**config.mk**
```make
export PLATFORM = asap7
export DESIGN_NAME = hazard_forward_unit
export DESIGN_NICKNAME = d
export VERILOG_FILES = /design/src/rtl/hazard_forward_unit.sv
export SDC_FILE = /design/constraint.sdc
export NUM_CORES = 1
export LEC_CHECK = 0
export ABC_AREA = 1
export ABC_CLOCK_PERIOD_IN_PS = 265
export BUFFER_PORTS_ARGS = -buffer_cell BUFx2_ASAP7_75t_R
export CORE_ASPECT_RATIO = 0.9
export CORE_MARGIN = 1
export CORE_UTILIZATION = 40
export CORNER = BC
export CTS_CLUSTER_SIZE = 24
export DETAILED_ROUTE_END_ITERATION = 7
export HOLD_SLACK_MARGIN = 10.0
export PLACE_DENSITY_LB_ADDON = 0.1
export SLEW_MARGIN = 25
export SYNTH_ARGS = -nofsm -noshare
export SYNTH_HDL_FRONTEND = slang
export SYNTH_SLANG_ARGS = --single-unit
export TNS_END_PERCENT = 10
```
**constraint.sdc**
```tcl
# times in ps, capacitances in fF
create_clock -name clk -period 265 [get_ports clk]
set_input_delay 39.75 -clock clk [delete_from_list [all_inputs] [get_ports clk]]
set_output_delay 39.75 -clock clk [all_outputs]
set_load 5 [all_outputs]
```
**src/rtl/hazard_forward_unit.sv**
```systemverilog
// Decode-side hazard unit: tracks destinations through dec/ex/dm/wb, forwards operands, stalls on load-use.
// Optional feature: define HFU_R0_ZERO_EN to treat register 0 as hardwired zero.
module hazard_forward_unit #(
  parameter int REG_AW = 5,
  parameter int IMM_W  = 8,
  parameter int INS_W  = 24
) (
  input  logic              clk,
  input  logic              reset,
  input  logic [INS_W-1:0]  ins,
  input  logic              ins_valid,
  output logic              stall,
  output logic [4:0]        op_dec,
  output logic [IMM_W-1:0]  imm,
  output logic              imm_sel,
  output logic [1:0]        mux_sel_A,
  output logic [1:0]        mux_sel_B,
  output logic [REG_AW-1:0] RW_dm,
  output logic              mem_en_ex,
  output logic              mem_rw_ex,
  output logic              mem_mux_sel_dm
);

  localparam int RB_LSB = 4;
  localparam int RA_LSB = RB_LSB + REG_AW;
  localparam int RW_LSB = RA_LSB + REG_AW;

  localparam logic [1:0] SEL_RF = 2'b00;
  localparam logic [1:0] SEL_EX = 2'b01;
  localparam logic [1:0] SEL_DM = 2'b10;
  localparam logic [1:0] SEL_WB = 2'b11;

  // Incoming instruction fields and decode
  logic [4:0]        op_in;
  logic [REG_AW-1:0] rw_in;
  logic [REG_AW-1:0] ra_in;
  logic [REG_AW-1:0] rb_in;
  logic [IMM_W-1:0]  imm_in;
  logic              is_jmp;
  logic              is_cj;
  logic              is_ld;
  logic              is_st;
  logic              is_imm;
  logic              reads_a;
  logic              reads_b;
  logic              writes_rw;
  logic              take;
  logic              unused_ins_bit;

  // Registered dec state
  logic [REG_AW-1:0] rw_dec;
  logic [REG_AW-1:0] ra_dec;
  logic [REG_AW-1:0] rb_dec;
  logic              wv_dec;
  logic              av_dec;
  logic              bv_dec;
  logic              ld_dec;
  logic              st_dec;

  // Downstream stage state
  logic [REG_AW-1:0] rw_ex;
  logic              wv_ex;
  logic              mem_mux_sel_ex;
  logic              wv_dm;
  logic [REG_AW-1:0] rw_wb;
  logic              wv_wb;

  assign op_in          = ins[INS_W-1 -: 5];
  assign rw_in          = ins[RW_LSB +: REG_AW];
  assign ra_in          = ins[RA_LSB +: REG_AW];
  assign rb_in          = ins[RB_LSB +: REG_AW];
  assign imm_in         = ins[IMM_W:1];
  assign unused_ins_bit = ins[0];

  always_comb begin
    is_jmp    = (op_in == 5'b11000);
    is_cj     = (op_in[4:2] == 3'b111);
    is_ld     = (op_in == 5'b10100);
    is_st     = (op_in == 5'b10101);
    is_imm    = (op_in[4:3] == 2'b01);
    reads_a   = ins_valid & ~is_jmp & ~is_cj;
    reads_b   = ins_valid & ~(is_jmp | is_cj | is_imm | is_ld);
`ifdef HFU_R0_ZERO_EN
    writes_rw = ins_valid & ~(is_jmp | is_cj | is_st) & (rw_in != '0);
`else
    writes_rw = ins_valid & ~(is_jmp | is_cj | is_st);
`endif
  end

  // A load in dec whose destination the incoming instruction reads must wait one cycle.
  assign stall = ins_valid & ld_dec & wv_dec &
                 ((reads_a & (ra_in == rw_dec)) | (reads_b & (rb_in == rw_dec)));

  assign take = ins_valid & ~stall;

  always_ff @(posedge clk or negedge reset) begin
    if (!reset) begin
      op_dec  <= '0;
      imm     <= '0;
      imm_sel <= 1'b0;
      rw_dec  <= '0;
      ra_dec  <= '0;
      rb_dec  <= '0;
      wv_dec  <= 1'b0;
      av_dec  <= 1'b0;
      bv_dec  <= 1'b0;
      ld_dec  <= 1'b0;
      st_dec  <= 1'b0;
    end else if (take) begin
      op_dec  <= op_in;
      imm     <= imm_in;
      imm_sel <= is_imm;
      rw_dec  <= rw_in;
      ra_dec  <= ra_in;
      rb_dec  <= rb_in;
      wv_dec  <= writes_rw;
      av_dec  <= reads_a;
      bv_dec  <= reads_b;
      ld_dec  <= is_ld;
      st_dec  <= is_st;
    end else begin
      op_dec  <= '0;
      imm     <= '0;
      imm_sel <= 1'b0;
      rw_dec  <= '0;
      ra_dec  <= '0;
      rb_dec  <= '0;
      wv_dec  <= 1'b0;
      av_dec  <= 1'b0;
      bv_dec  <= 1'b0;
      ld_dec  <= 1'b0;
      st_dec  <= 1'b0;
    end
  end

  always_ff @(posedge clk or negedge reset) begin
    if (!reset) begin
      rw_ex          <= '0;
      wv_ex          <= 1'b0;
      mem_en_ex      <= 1'b0;
      mem_rw_ex      <= 1'b0;
      mem_mux_sel_ex <= 1'b0;
      RW_dm          <= '0;
      wv_dm          <= 1'b0;
      mem_mux_sel_dm <= 1'b0;
      rw_wb          <= '0;
      wv_wb          <= 1'b0;
    end else begin
      rw_ex          <= rw_dec;
      wv_ex          <= wv_dec;
      mem_en_ex      <= ld_dec | st_dec;
      mem_rw_ex      <= st_dec;
      mem_mux_sel_ex <= ld_dec;
      RW_dm          <= rw_ex;
      wv_dm          <= wv_ex;
      mem_mux_sel_dm <= mem_mux_sel_ex;
      rw_wb          <= RW_dm;
      wv_wb          <= wv_dm;
    end
  end

  // Youngest matching producer wins; stages without a valid write never match.
  function automatic logic [1:0] fwd_sel(
    input logic              use_v,
    input logic [REG_AW-1:0] src,
    input logic              v_ex,
    input logic [REG_AW-1:0] r_ex,
    input logic              v_dm,
    input logic [REG_AW-1:0] r_dm,
    input logic              v_wb,
    input logic [REG_AW-1:0] r_wb
  );
    logic [1:0] sel;
    sel = SEL_RF;
    if (use_v && v_ex && (src == r_ex)) begin
      sel = SEL_EX;
    end else if (use_v && v_dm && (src == r_dm)) begin
      sel = SEL_DM;
    end else if (use_v && v_wb && (src == r_wb)) begin
      sel = SEL_WB;
    end
    return sel;
  endfunction

  always_comb begin
    mux_sel_A = fwd_sel(av_dec, ra_dec, wv_ex, rw_ex, wv_dm, RW_dm, wv_wb, rw_wb);
    mux_sel_B = fwd_sel(bv_dec, rb_dec, wv_ex, rw_ex, wv_dm, RW_dm, wv_wb, rw_wb);
  end

endmodule

```
# Word level (Yosys, flattened, before mapping)
# Index checks and enable logic that the tools add are counted.
# Widths: inputs -> output; s select.
[word_totals] ff_bits=56 romBits=0 out_inout_bits=27 ramBits=0 input_bits=27 mem_count=0 latchBits=0
[classes] n_mux=17 reduce_logical=12 bitwise=21 multipliers=0 div=0 n_shift=0 n_addsub=0 magnitude_cmp=0 eq_ne=13
[ops] op="$eq 5x5->1" n=8
[ops] op="$mux 5" n=4
[ops] op="$eq 5x5->1 const B" n=3
[ops] op="$logic_and 1x1->1" n=12
[ops] op="$mux 2" n=6
[ops] op="$and 1x1->1" n=10
[ops] op="$mux 8" n=1
[ops] op="$mux 1" n=6
[ops] op="$or 1x1->1" n=6
[ops] op="$not 1->1" n=5
[ops] op="$eq 3x3->1 const B" n=1
[ops] op="$eq 2x1->1 const B" n=1

# Logic depth before layout (Yosys ltp)
# Gate-level depths: netlist (run 1).
[logic_depth] depth_word=12 mapped_depth=8

# Least setup slack after synthesis (run 1)
# OpenSTA, ideal clock, no wires.
[synth_path] path_kind="flip-flop to output port" startpoint="register rw_dec[2]" endpoint="output stall" t_arrival_ps=149.4 path_slack_ps=75.9 path_stages_with_launch=6 path_cell_list="DFFASRHQNx1 > XOR2x2 > AND3x1 > NAND2x1 > AOI21x1 > BUFx12f"
[synth_between] elab_chain_cells=4 word_cells_on_any_way=6 classes_between="eq/ne (2); bitwise (4)"
[synth_rtl] element="start, declared" line="51" rtl="logic [REG_AW-1:0] rw_dec;"
[synth_rtl] element="start signal, assigned" line="113" rtl="rw_dec <= rw_in;"
[synth_rtl] element="$eq 5x5->1" line="92" rtl="((reads_a & (ra_in == rw_dec)) | (reads_b & (rb_in == rw_dec)));"
[synth_rtl] element="$and 1x1->1" line="92"
[synth_rtl] element="$or 1x1->1 *" line="92"
[synth_rtl] element="$and 1x1->1 *" line="91" rtl="assign stall = ins_valid & ld_dec & wv_dec &"
[synth_rtl] element="end, declared" line="12" rtl="output logic stall,"
# Mark *: on every way between the ends. The rest lies on a longest branch, timed or not.

# Worst setup path after layout (run 1)
[layout_path] startpoint="register rb_dec[2]" endpoint="output mux_sel_B[0]"
[layout_between] elab_chain_cells=5 word_cells_on_any_way=9 classes_between="eq/ne (3); mux (3); reduce/logical (3)"
[layout_rtl] element="start, declared" line="53" rtl="logic [REG_AW-1:0] rb_dec;"
[layout_rtl] element="start signal, assigned" line="115" rtl="rb_dec <= rb_in;"
[layout_rtl] element="$eq 5x5->1" line="179" rtl="end else if (use_v && v_wb && (src == r_wb)) begin"
[layout_rtl] element="$logic_and 1x1->1" line="179"
[layout_rtl] element="$mux 2" line="179"
[layout_rtl] element="$mux 2" line="177" rtl="end else if (use_v && v_dm && (src == r_dm)) begin"
[layout_rtl] element="$mux 2 *" line="175" rtl="if (use_v && v_ex && (src == r_ex)) begin"
[layout_rtl] element="end, declared" line="17" rtl="output logic [1:0] mux_sel_B,"
# Marked as above.

==> flow_metrics.py, run 1 <==
metrics = {
    "status": {
        "status": "finished, final reports clean",
    },
    "setup_path": {
        "r2r_start": "rw_dec[2]",
        "slowest_delay_ps": 57,
        "startpoint_type": "flop",
        "cp-end-kind": "primary output",
        "regToRegSetupSlack_ps": 66,
        "critPathRequiredTime_ps": 225,
        "ff2ff_path_depth": 6,
        "path_cells": "XNOR2x2 -> NAND2x1 -> OR4x1 -> NOR2x1 -> OR2x2 -> BUFx2",
        "criticalPathCategory": "reg2out",
        "path_max_fanout": 4,
        "crit_arrival_ps": 208,
        "critPathSlowestCell": "DFFASRHQNx1",
        "timing.rr.end": "ra_dec[4]",
    },
    "worst_hold_path": {
        "holdPathEnd": "imm[7]",
        "hold_depth": 3,
        "min_from": "ins[8]",
        "hp-class": "in2reg",
    },
    "detailed_routing": {
        "dr_total_vias": 2133,
        "viasPerCell": 5.10,
        "drcViolationCount": 0,
        "drtIter0Drc": 43,
        "detail-route-antenna-nets": 0,
        "routed_wl_um": 591,
        "wl_per_cell_um": 1.41,
        "dr.pass1.iters": 2,
    },
    "final_layout": {
        "drive_gt1_frac": 0.397,
        "nets": 375,
        "syn_to_final_growth_pct": 19.9,
        "utilization": 0.493,
        "fin_area_um2": 49.8,
        "instances_no_fill": 418,
        "diodes": 0,
    },
    "logic_synthesis": {
        "synthCells": 240,
        "ys_warn_count": 1,
        "yosysSeqAreaShare": 0.466,
        "yosysUniqueCellTypes": 26,
        "ys_seq_elements": 51,
        "synth_area_per_cell_um2": 0.173,
        "netlist_area_um2": 41.5,
    },
    "floorplan": {
        "rows": 35,
        "num_io_pins": 54,
        "die-area_um2": 149,
        "start_util": 0.411,
        "design.core.area_um2": 101,
        "fp.dieW_um": 12.7,
        "die_h_um": 11.7,
    },
    "timing": {
        "rsz0062_at_grt": "false",
        "slew_headroom": 0.461,
        "fin_skew_ps": 2.66,
        "finalHoldViolations": 0,
        "drv_slew": 0,
        "fmax_mhz": 4030,
        "worst_pin_slew_ps": 172,
        "tns_ps": 0,
        "min_period_ps": 248,
        "setup_viol": 0,
        "fin_crit_sh": 0.936,
    },
    "clocking": {
        "clk_latency_ps": 43,
        "clkTransAtPathRegs_ps": 22,
        "cts_max_path_buffers": 2,
        "cts_resized": 0,
        "cts_buffers": 5,
        "htree_levels": 2,
        "root_buffer": "BUFx4",
        "cts_tree": "built",
        "cts_sinks": 51,
    },
    "pwr": {
        "p_per_area_mw_per_mm2": 10200,
        "power.share.combinational": 0.266,
        "clock_power_share": 0.285,
        "cellLeakagePower_nw": 22.8,
        "p_int_uw": 329,
        "power_frac_seq": 0.449,
        "ir_drop_mv": 3.51,
        "power_uw": 506,
        "sw_frac_of_total": 0.349,
        "p_sw_uw": 176,
    },
    "placed_design": {
        "gp_congestion": 0.513,
        "post_dp_cell_area_um2": 49.0,
        "place_inst": 410,
        "placement.io_buffers": 52,
        "dp.final_hpwl_um": 476,
    },
    "run": {
        "drv_cap": 0,
    },
    "global_routing": {
        "first_global_vias": 2126,
        "grt.total_usage": 0.0533,
        "grt_pass1_wl_um": 1010,
        "grt-ovfl-total": 0,
        "grt_start_max_net_pins": 52,
    },
}
==> worst max-delay path: cells and delay by family, from the launching register on <==
kind                      cells  cell delay [ps]
xor gates and xnor gates      1               28
buffers and inverters         1               18
DFF                           1               57
and+or+nand+nor               4               59
==> state kept, by name, indices dropped and copies added (netlist names), 4 cells and up <==
| register | cells |
|---|---|
| rw_dec | 5 |
| RW_dm | 5 |
| op_dec | 5 |
| rw_wb | 5 |
| rw_ex | 5 |
| rb_dec | 4 |
| imm | 4 |
| ra_dec | 5 |
==> cell usage after synthesis, drive strengths merged <==
cell | n | area (µm²)
AND2 | 3 | 0.262
AND3 | 6 | 0.525
AND4 | 1 | 0.102
AND5 | 1 | 0.117
AOI21 | 3 | 0.350
BUF | 5 | 0.816
DFFASRHQN | 51 | 19.3
INV | 65 | 2.95
NAND2 | 10 | 0.933
NAND3 | 2 | 0.452
NOR2 | 11 | 1.02
NOR3 | 29 | 7.01
OAI21 | 3 | 0.350
OR2 | 6 | 0.525
OR4 | 3 | 0.306
TIEHI | 1 | 0.0437
XNOR2 | 23 | 3.69
XOR2 | 17 | 2.73
==> layout by cell type, fill, tap and decap left out <==
master / netlist / layout
AND5x1: 1 / 1
DFFASRHQNx1: 51 / 51
OR4x1: 3 / 3
XNOR2x2: 23 / 23
OR2x2: 6 / 6
NOR3x1: 11 / 11
NAND3x1: 1 / 1
AND4x1: 1 / 1
AOI21x1: 3 / 3
NAND2x2: 1 / 1
XOR2x2: 17 / 17
NAND2x1: 9 / 9
INVx1: 60 / 60
BUFx3: 0 / 2
NAND3x2: 1 / 1
BUFx4: 0 / 5
TIEHIx1: 1 / 51
BUFx2: 2 / 53
AND2x2: 3 / 3
NOR2x1: 10 / 10
OAI21x1: 3 / 3
INVx2: 3 / 3
BUFx6f: 1 / 1
AND3x1: 6 / 6
NOR2x2: 1 / 1
INVx4: 0 / 1
NOR3x2: 18 / 18
INVx3: 2 / 3
==> power groups by stage <==
| stage | combinational [mW] | sequential [mW] | clock, mW |
|---|---|---|---|
| 6_report | 0.134 | 0.227 | 0.144 |
| 5_1_grt | 0.141 | 0.228 | 0.155 |
| 4_1_cts | 0.136 | 0.227 | 0.148 |
| 3_5_place_dp | 0.135 | 0.233 | 0 |
| 3_3_place_gp | 0.135 | 0.233 | 0 |
| 2_1_floorplan | 0.105 | 0.231 | 0 |
==> through the flow <==
stage	hold WS, ps	worst slack [ps]
floorplan	22.8	75.9
global placement	31.3	62.9
detailed placement	31.5	62.3
CTS	10.3	17.1
global route	10.7	10.5
finish	11.0	17.1
==> cell type report <==
cell class | count | area [µm²]
timing repair buffer | 56 | 4.18
sequential | 51 | 19.3
tap | 70 | 2.04
clock buffer | 5 | 0.510
fill | 537 | 51.3
inverter | 65 | 2.95
multi-input combinational | 118 | 18.4
tie | 51 | 2.23
clock inverter | 2 | 0.160
==> worst max-delay path by stage <==
stage | start | endpoint | slack (ps) | cells after the start
6_report | rb_dec[2] | mux_sel_B[0] | 17 | 6
5_1_grt | rb_dec[3] | mux_sel_B[0] | 10 | 6
4_1_cts | rb_dec[3] | mux_sel_B[0] | 17 | 6
3_5_place_dp | ins[22] | ld_dec | 62 | 9
3_3_place_gp | ins[22] | imm_sel | 63 | 9
2_1_floorplan | rw_dec[2] | stall | 76 | 5
==> kinds of logic after synthesis <==
kind of cell	after synthesis	share of synthesized area
other cells	1	0.00105
compound gates	6	0.0169
xor+xnor	40	0.155
flops	51	0.466
simple gates	72	0.271
buf+inv	70	0.0906
==> layer usage <==
metal | part of all wire | vias to the layer above | wire length [µm] | track usage
M7 | 0 | - | 0 | 0
M6 | 0 | 0 | 0 | 0
M5 | 0.041 | 0 | 24 | 0.0167
M4 | 0.086 | 26 | 51 | 0.0256
M3 | 0.48 | 90 | 282 | 0.103
M2 | 0.39 | 1167 | 232 | 0.117
M1 | - | 850 | - | -
==> what timing repair did <==
item | CTS | global route
hold buffers | 1 | 0
endpoints found under the hold margin | 1 | 0
setup buffers | 0 | 0
Power figures use the tool's default switching activity.
==> run 2: changes to the inputs <==
CORE_MARGIN = 0.75   (was 1)
RECOVER_POWER = 25   (was default)
==> flow_metrics.py, run 2 (same netlist as run 1, synthesis figures left out) <==
metrics = {
    "clocking": {
        "cts_buffers": 5,
        "cts_sinks": 51,
        "cts_max_path_buffers": 2,
        "htree_levels": 2,
        "root_buffer": "BUFx4",
        "clkTransAtPathRegs_ps": 22,
        "cts_tree": "built",
        "clk_latency_ps": 44,
    },
    "setup_path": {
        "path_cells": "XNOR2x2 -> NAND2x1 -> OR4x1 -> NOR2x1 -> OR2x2 -> BUFx2",
        "slowest_delay_ps": 56,
        "startpoint_type": "flop",
        "critPathSlowestCell": "DFFASRHQNx1",
        "critPathRequiredTime_ps": 225,
        "cp-end-kind": "primary output",
        "criticalPathCategory": "reg2out",
        "crit_arrival_ps": 207,
        "crit_buf_inv": 1,
        "critical-path-top-delay-family": "simple AND/OR/NAND/NOR gates",
        "path_max_fanout": 4,
    },
    "floorplan": {
        "rows": 35,
        "die_h_um": 11.2,
        "design.core.area_um2": 101,
        "num_io_pins": 54,
        "die-area_um2": 137,
        "start_util": 0.411,
        "fp.dieW_um": 12.2,
    },
    "detailed_routing": {
        "dr_total_vias": 2121,
        "wl_per_cell_um": 1.40,
        "detail-route-antenna-nets": 0,
        "drcViolationCount": 0,
        "drtIter0Drc": 37,
        "viasPerCell": 5.07,
        "dr.pass1.iters": 2,
        "routed_wl_um": 586,
    },
    "final_layout": {
        "utilization": 0.493,
        "syn_to_final_growth_pct": 19.9,
        "drive_gt1_frac": 0.397,
        "final_cell_mix": "INVx1 (60), BUFx2 (53), DFFASRHQNx1 (51), TIEHIx1 (51), XNOR2x2 (23)",
        "diodes": 0,
        "n_fill_cell": 577,
        "final_common_cell": "INVx1",
        "nets": 375,
    },
    "placed_design": {
        "dp.final_hpwl_um": 469,
        "gp_congestion": 0.501,
        "placement.io_buffers": 52,
        "dpl_worst_slack_ps": 59.5,
    },
    "timing": {
        "fmax_mhz": 4050,
        "setup_viol": 0,
        "rsz0062_at_grt": "false",
        "fin_skew_ps": 2.83,
        "min_period_ps": 247,
        "finalHoldViolations": 0,
        "fin_crit_sh": 0.931,
        "worst_pin_slew_ps": 176,
        "tns_ps": 0,
        "slew_headroom": 0.450,
        "hold_ws_ps": 10.8,
        "drv_slew": 0,
        "setup_slack_ps": 18.2,
    },
    "status": {
        "status": "finished, final reports clean",
    },
    "global_routing": {
        "busiest_layer": "M2",
        "grt.total_usage": 0.0576,
        "use_m3": 0.113,
        "use_m2": 0.125,
        "grt_util_m4": 0.0257,
        "first_global_vias": 2205,
        "grt_start_max_net_pins": 52,
        "grt_pass1_wl_um": 998,
        "grt-ovfl-total": 0,
    },
    "pwr": {
        "p_per_area_mw_per_mm2": 10200,
        "ir_drop_mv": 3.02,
        "cellLeakagePower_nw": 22.8,
    },
    "run": {
        "drv_cap": 0,
    },
    "worst_hold_path": {
        "hp-class": "in2reg",
    },
}
-- run 2: cell counts in the layout (fill, tap and decap cells not counted) --
No cell type changed its count.
-- run 2: per-layer routing --
layer  vias up  wire [µm]  share of wire
M5           0         22          0.038
M1         847          -              -
M6           0          0              0
M3          72        280           0.48
M7           -          0              0
M4          25         46          0.078
M2        1177        237           0.40
-- run 2: area by class of cell --
type / count / area, µm² / share of cell area
timing repair buffer: 56 / 4.18 / 0.0841
tap: 70 / 2.04 / 0.0410
inverter: 65 / 2.95 / 0.0592
clock buffer: 5 / 0.510 / 0.0103
clock inverter: 2 / 0.160 / 0.00322
tie: 51 / 2.23 / 0.0448
sequential: 51 / 19.3 / 0.388
multi-input combinational: 118 / 18.4 / 0.369
-- run 2: path summary, 6_finish.rpt --
path	slack, ps	end	cells past startpoint	from
max	18	mux_sel_B[0]	6	rb_dec[3]
min	11	op_dec[0]	3	ins[19]
max reg2reg	63	rb_dec[2]	6	rw_dec[1]
min reg2reg	31	wv_ex	1	wv_dec
max in group asynchronous	205	ra_dec[0]	1	reset
min in group asynchronous	21	mem_en_ex	1	reset
-- run 2: worst min-delay path, stage by stage --
cell and delay (ps):
BUFx2 12, INVx2 7, NOR3x2 9
-- run 2: where the power goes --
part | switching [mW] | total [mW] | internal (mW)
clock network | 0.0937 | 0.144 | 0.0502
registers | 0.0143 | 0.227 | 0.213
logic | 0.0683 | 0.135 | 0.0663
-- run 2: what timing repair did --
action | in CTS | in global routing
hold buffers | 1 | 0
setup buffers | 0 | 0
hold endpoints to repair | 1 | 0
gates resized for setup | 0 | 0
-- run 2: through the flow --
step           cell area [µm²]  std cells  total power, mW
2_1_floorplan             43.7        290            0.336
3_3_place_gp              49.0        410            0.368
3_5_place_dp              49.0        410            0.369
4_1_cts                   49.8        418            0.511
5_1_grt                   49.8        418            0.525
6_report                  49.8        418            0.506
==> run 3: changes to the inputs <==
==> constraint.sdc (replaced) <==
# times in ps, capacitances in fF
create_clock -name clk -period 265 [get_ports clk]
set_input_delay 39.75 -clock clk [delete_from_list [all_inputs] [get_ports clk]]
set_output_delay 39.75 -clock clk [all_outputs]
set_load 10 [all_outputs]
==> flow_metrics.py, run 3 (same netlist as run 1, synthesis figures left out) <==
metrics = {
    "global_routing": {
        "grt-ovfl-total": 0,
        "grt_start_max_net_pins": 52,
        "grt_pass1_wl_um": 969,
        "grt.total_usage": 0.0566,
        "first_global_vias": 2123,
    },
    "final_layout": {
        "diodes": 0,
        "multi_input_area_um2": 18.4,
        "regArea_um2": 19.3,
        "syn_to_final_growth_pct": 20.4,
        "final_cell_mix": "INVx1 (60), BUFx2 (55), DFFASRHQNx1 (51), TIEHIx1 (51), XNOR2x2 (23)",
        "fin_area_um2": 50.0,
        "n_fill_cell": 523,
        "final_common_cell": "INVx1",
        "nets": 377,
        "drive_gt1_frac": 0.400,
    },
    "detailed_routing": {
        "dr_total_vias": 2124,
        "drtIter0Drc": 55,
        "wl_per_cell_um": 1.39,
        "dr.pass1.iters": 2,
        "routed_wl_um": 585,
        "viasPerCell": 5.06,
        "detail-route-antenna-nets": 0,
        "drcViolationCount": 0,
    },
    "setup_path": {
        "critPathRequiredTime_ps": 225,
        "crit_start": "ra_dec[3]",
        "crit_arrival_ps": 213,
        "cp-end-kind": "primary output",
        "path_max_fanout": 3,
        "startpoint_type": "flop",
        "regToRegSetupSlack_ps": 71,
        "ff2ff_path_depth": 6,
        "timing.rr.end": "st_dec",
        "r2r_start": "rw_dec[2]",
        "criticalPathCategory": "reg2out",
    },
    "clocking": {
        "htree_levels": 2,
        "cts_sinks": 51,
        "clk_latency_ps": 43,
        "cts_tree": "built",
        "cts_max_path_buffers": 2,
        "clkTransAtPathRegs_ps": 22,
        "cts_buffers": 5,
        "root_buffer": "BUFx4",
    },
    "pwr": {
        "ir_drop_mv": 3.70,
        "power_frac_seq": 0.438,
        "cellLeakagePower_nw": 23.0,
        "sw_frac_of_total": 0.363,
        "p_per_area_mw_per_mm2": 10400,
        "power.share.combinational": 0.286,
        "clock_power_share": 0.277,
        "p_sw_uw": 188,
        "p_int_uw": 330,
    },
    "floorplan": {
        "design.core.area_um2": 101,
        "start_util": 0.411,
        "num_io_pins": 54,
        "rows": 35,
        "die-area_um2": 137,
        "die_h_um": 11.2,
        "fp.dieW_um": 12.2,
    },
    "worst_hold_path": {
        "min_from": "ins[20]",
        "holdPathEnd": "op_dec[1]",
        "hold_depth": 3,
        "hp-class": "in2reg",
    },
    "placed_design": {
        "dp.final_hpwl_um": 468,
        "post_dp_cell_area_um2": 49.1,
        "dpl_worst_slack_ps": 61.4,
        "gp_congestion": 0.504,
        "placement.io_buffers": 52,
    },
    "timing": {
        "min_period_ps": 253,
        "tns_ps": 0,
        "slew_headroom": 0.466,
        "setup_viol": 0,
        "finalHoldViolations": 0,
        "worst_pin_slew_ps": 171,
        "drv_slew": 0,
        "rsz0062_at_grt": "false",
        "fin_crit_sh": 0.954,
        "setup_slack_ps": 12.2,
        "fin_skew_ps": 2.88,
        "fmax_mhz": 3960,
    },
    "status": {
        "status": "finished, final reports clean",
    },
    "run": {
        "drv_cap": 0,
    },
}
## run 3: cell types whose count changed in the layout (fill, tap and decap cells not counted)
cell / previous run / this run
BUFx3: 2 / 1
BUFx6f: 1 / 2
BUFx2: 53 / 55
## run 3: worst max path at each step
stage                    to  cells past startpoint
6_report       mux_sel_A[0]                      6
5_1_grt        mux_sel_B[0]                      6
4_1_cts        mux_sel_B[0]                      6
3_5_place_dp   mux_sel_B[0]                      6
3_3_place_gp   mux_sel_B[0]                      6
2_1_floorplan         stall                      5
## run 3: timing repair
item | CTS | global route
resized for setup | 0 | 0
hold buffers | 2 | 1
hold endpoints to repair | 2 | 1
setup buffers | 0 | 0
## run 3: power by group through the flow
stage | logic [mW] | clock network (mW) | registers [mW]
2_1_floorplan | 0.117 | 0 | 0.231
3_3_place_gp | 0.147 | 0 | 0.233
3_5_place_dp | 0.148 | 0 | 0.233
4_1_cts | 0.149 | 0.148 | 0.227
5_1_grt | 0.155 | 0.155 | 0.228
6_report | 0.148 | 0.143 | 0.227
## run 3: per-stage QoR
stage	total power [mW]	hold slack, ps	instances	utilization
floorplan	0.349	22.8	290	-
global placement	0.380	31.3	410	0.486
detailed placement	0.381	31.3	410	0.486
CTS	0.524	10.4	419	0.494
global route	0.538	10.1	420	0.495
finish	0.518	11.0	420	0.495
## run 3: area by class of cell
type | count | share of cell area
Sequential cell | 51 | 0.387
Multi-Input combinational cell | 118 | 0.368
Timing Repair Buffer | 58 | 0.0878
Inverter | 65 | 0.0589
Tie cell | 51 | 0.0446
Tap cell | 70 | 0.0408
Clock buffer | 5 | 0.0102
Clock inverter | 2 | 0.00321
## run 3: worst max-delay path: stages, from the launching register on
cell         delay, ps
DFFASRHQNx1         55
XNOR2x2             27
NAND2x1              7
OR4x1               30
NOR2x1               9
OR2x2               14
BUFx2               25
## run 3: layer usage
layer,routed length [µm],vias to the layer above,share of wire,GRT usage
M1,-,851,-,-
M2,235,1164,0.40,0.125
M3,288,84,0.49,0.112
M4,41,25,0.070,0.0219
M5,20,0,0.034,0.0178
M6,0,0,0,0
M7,0,-,0,0
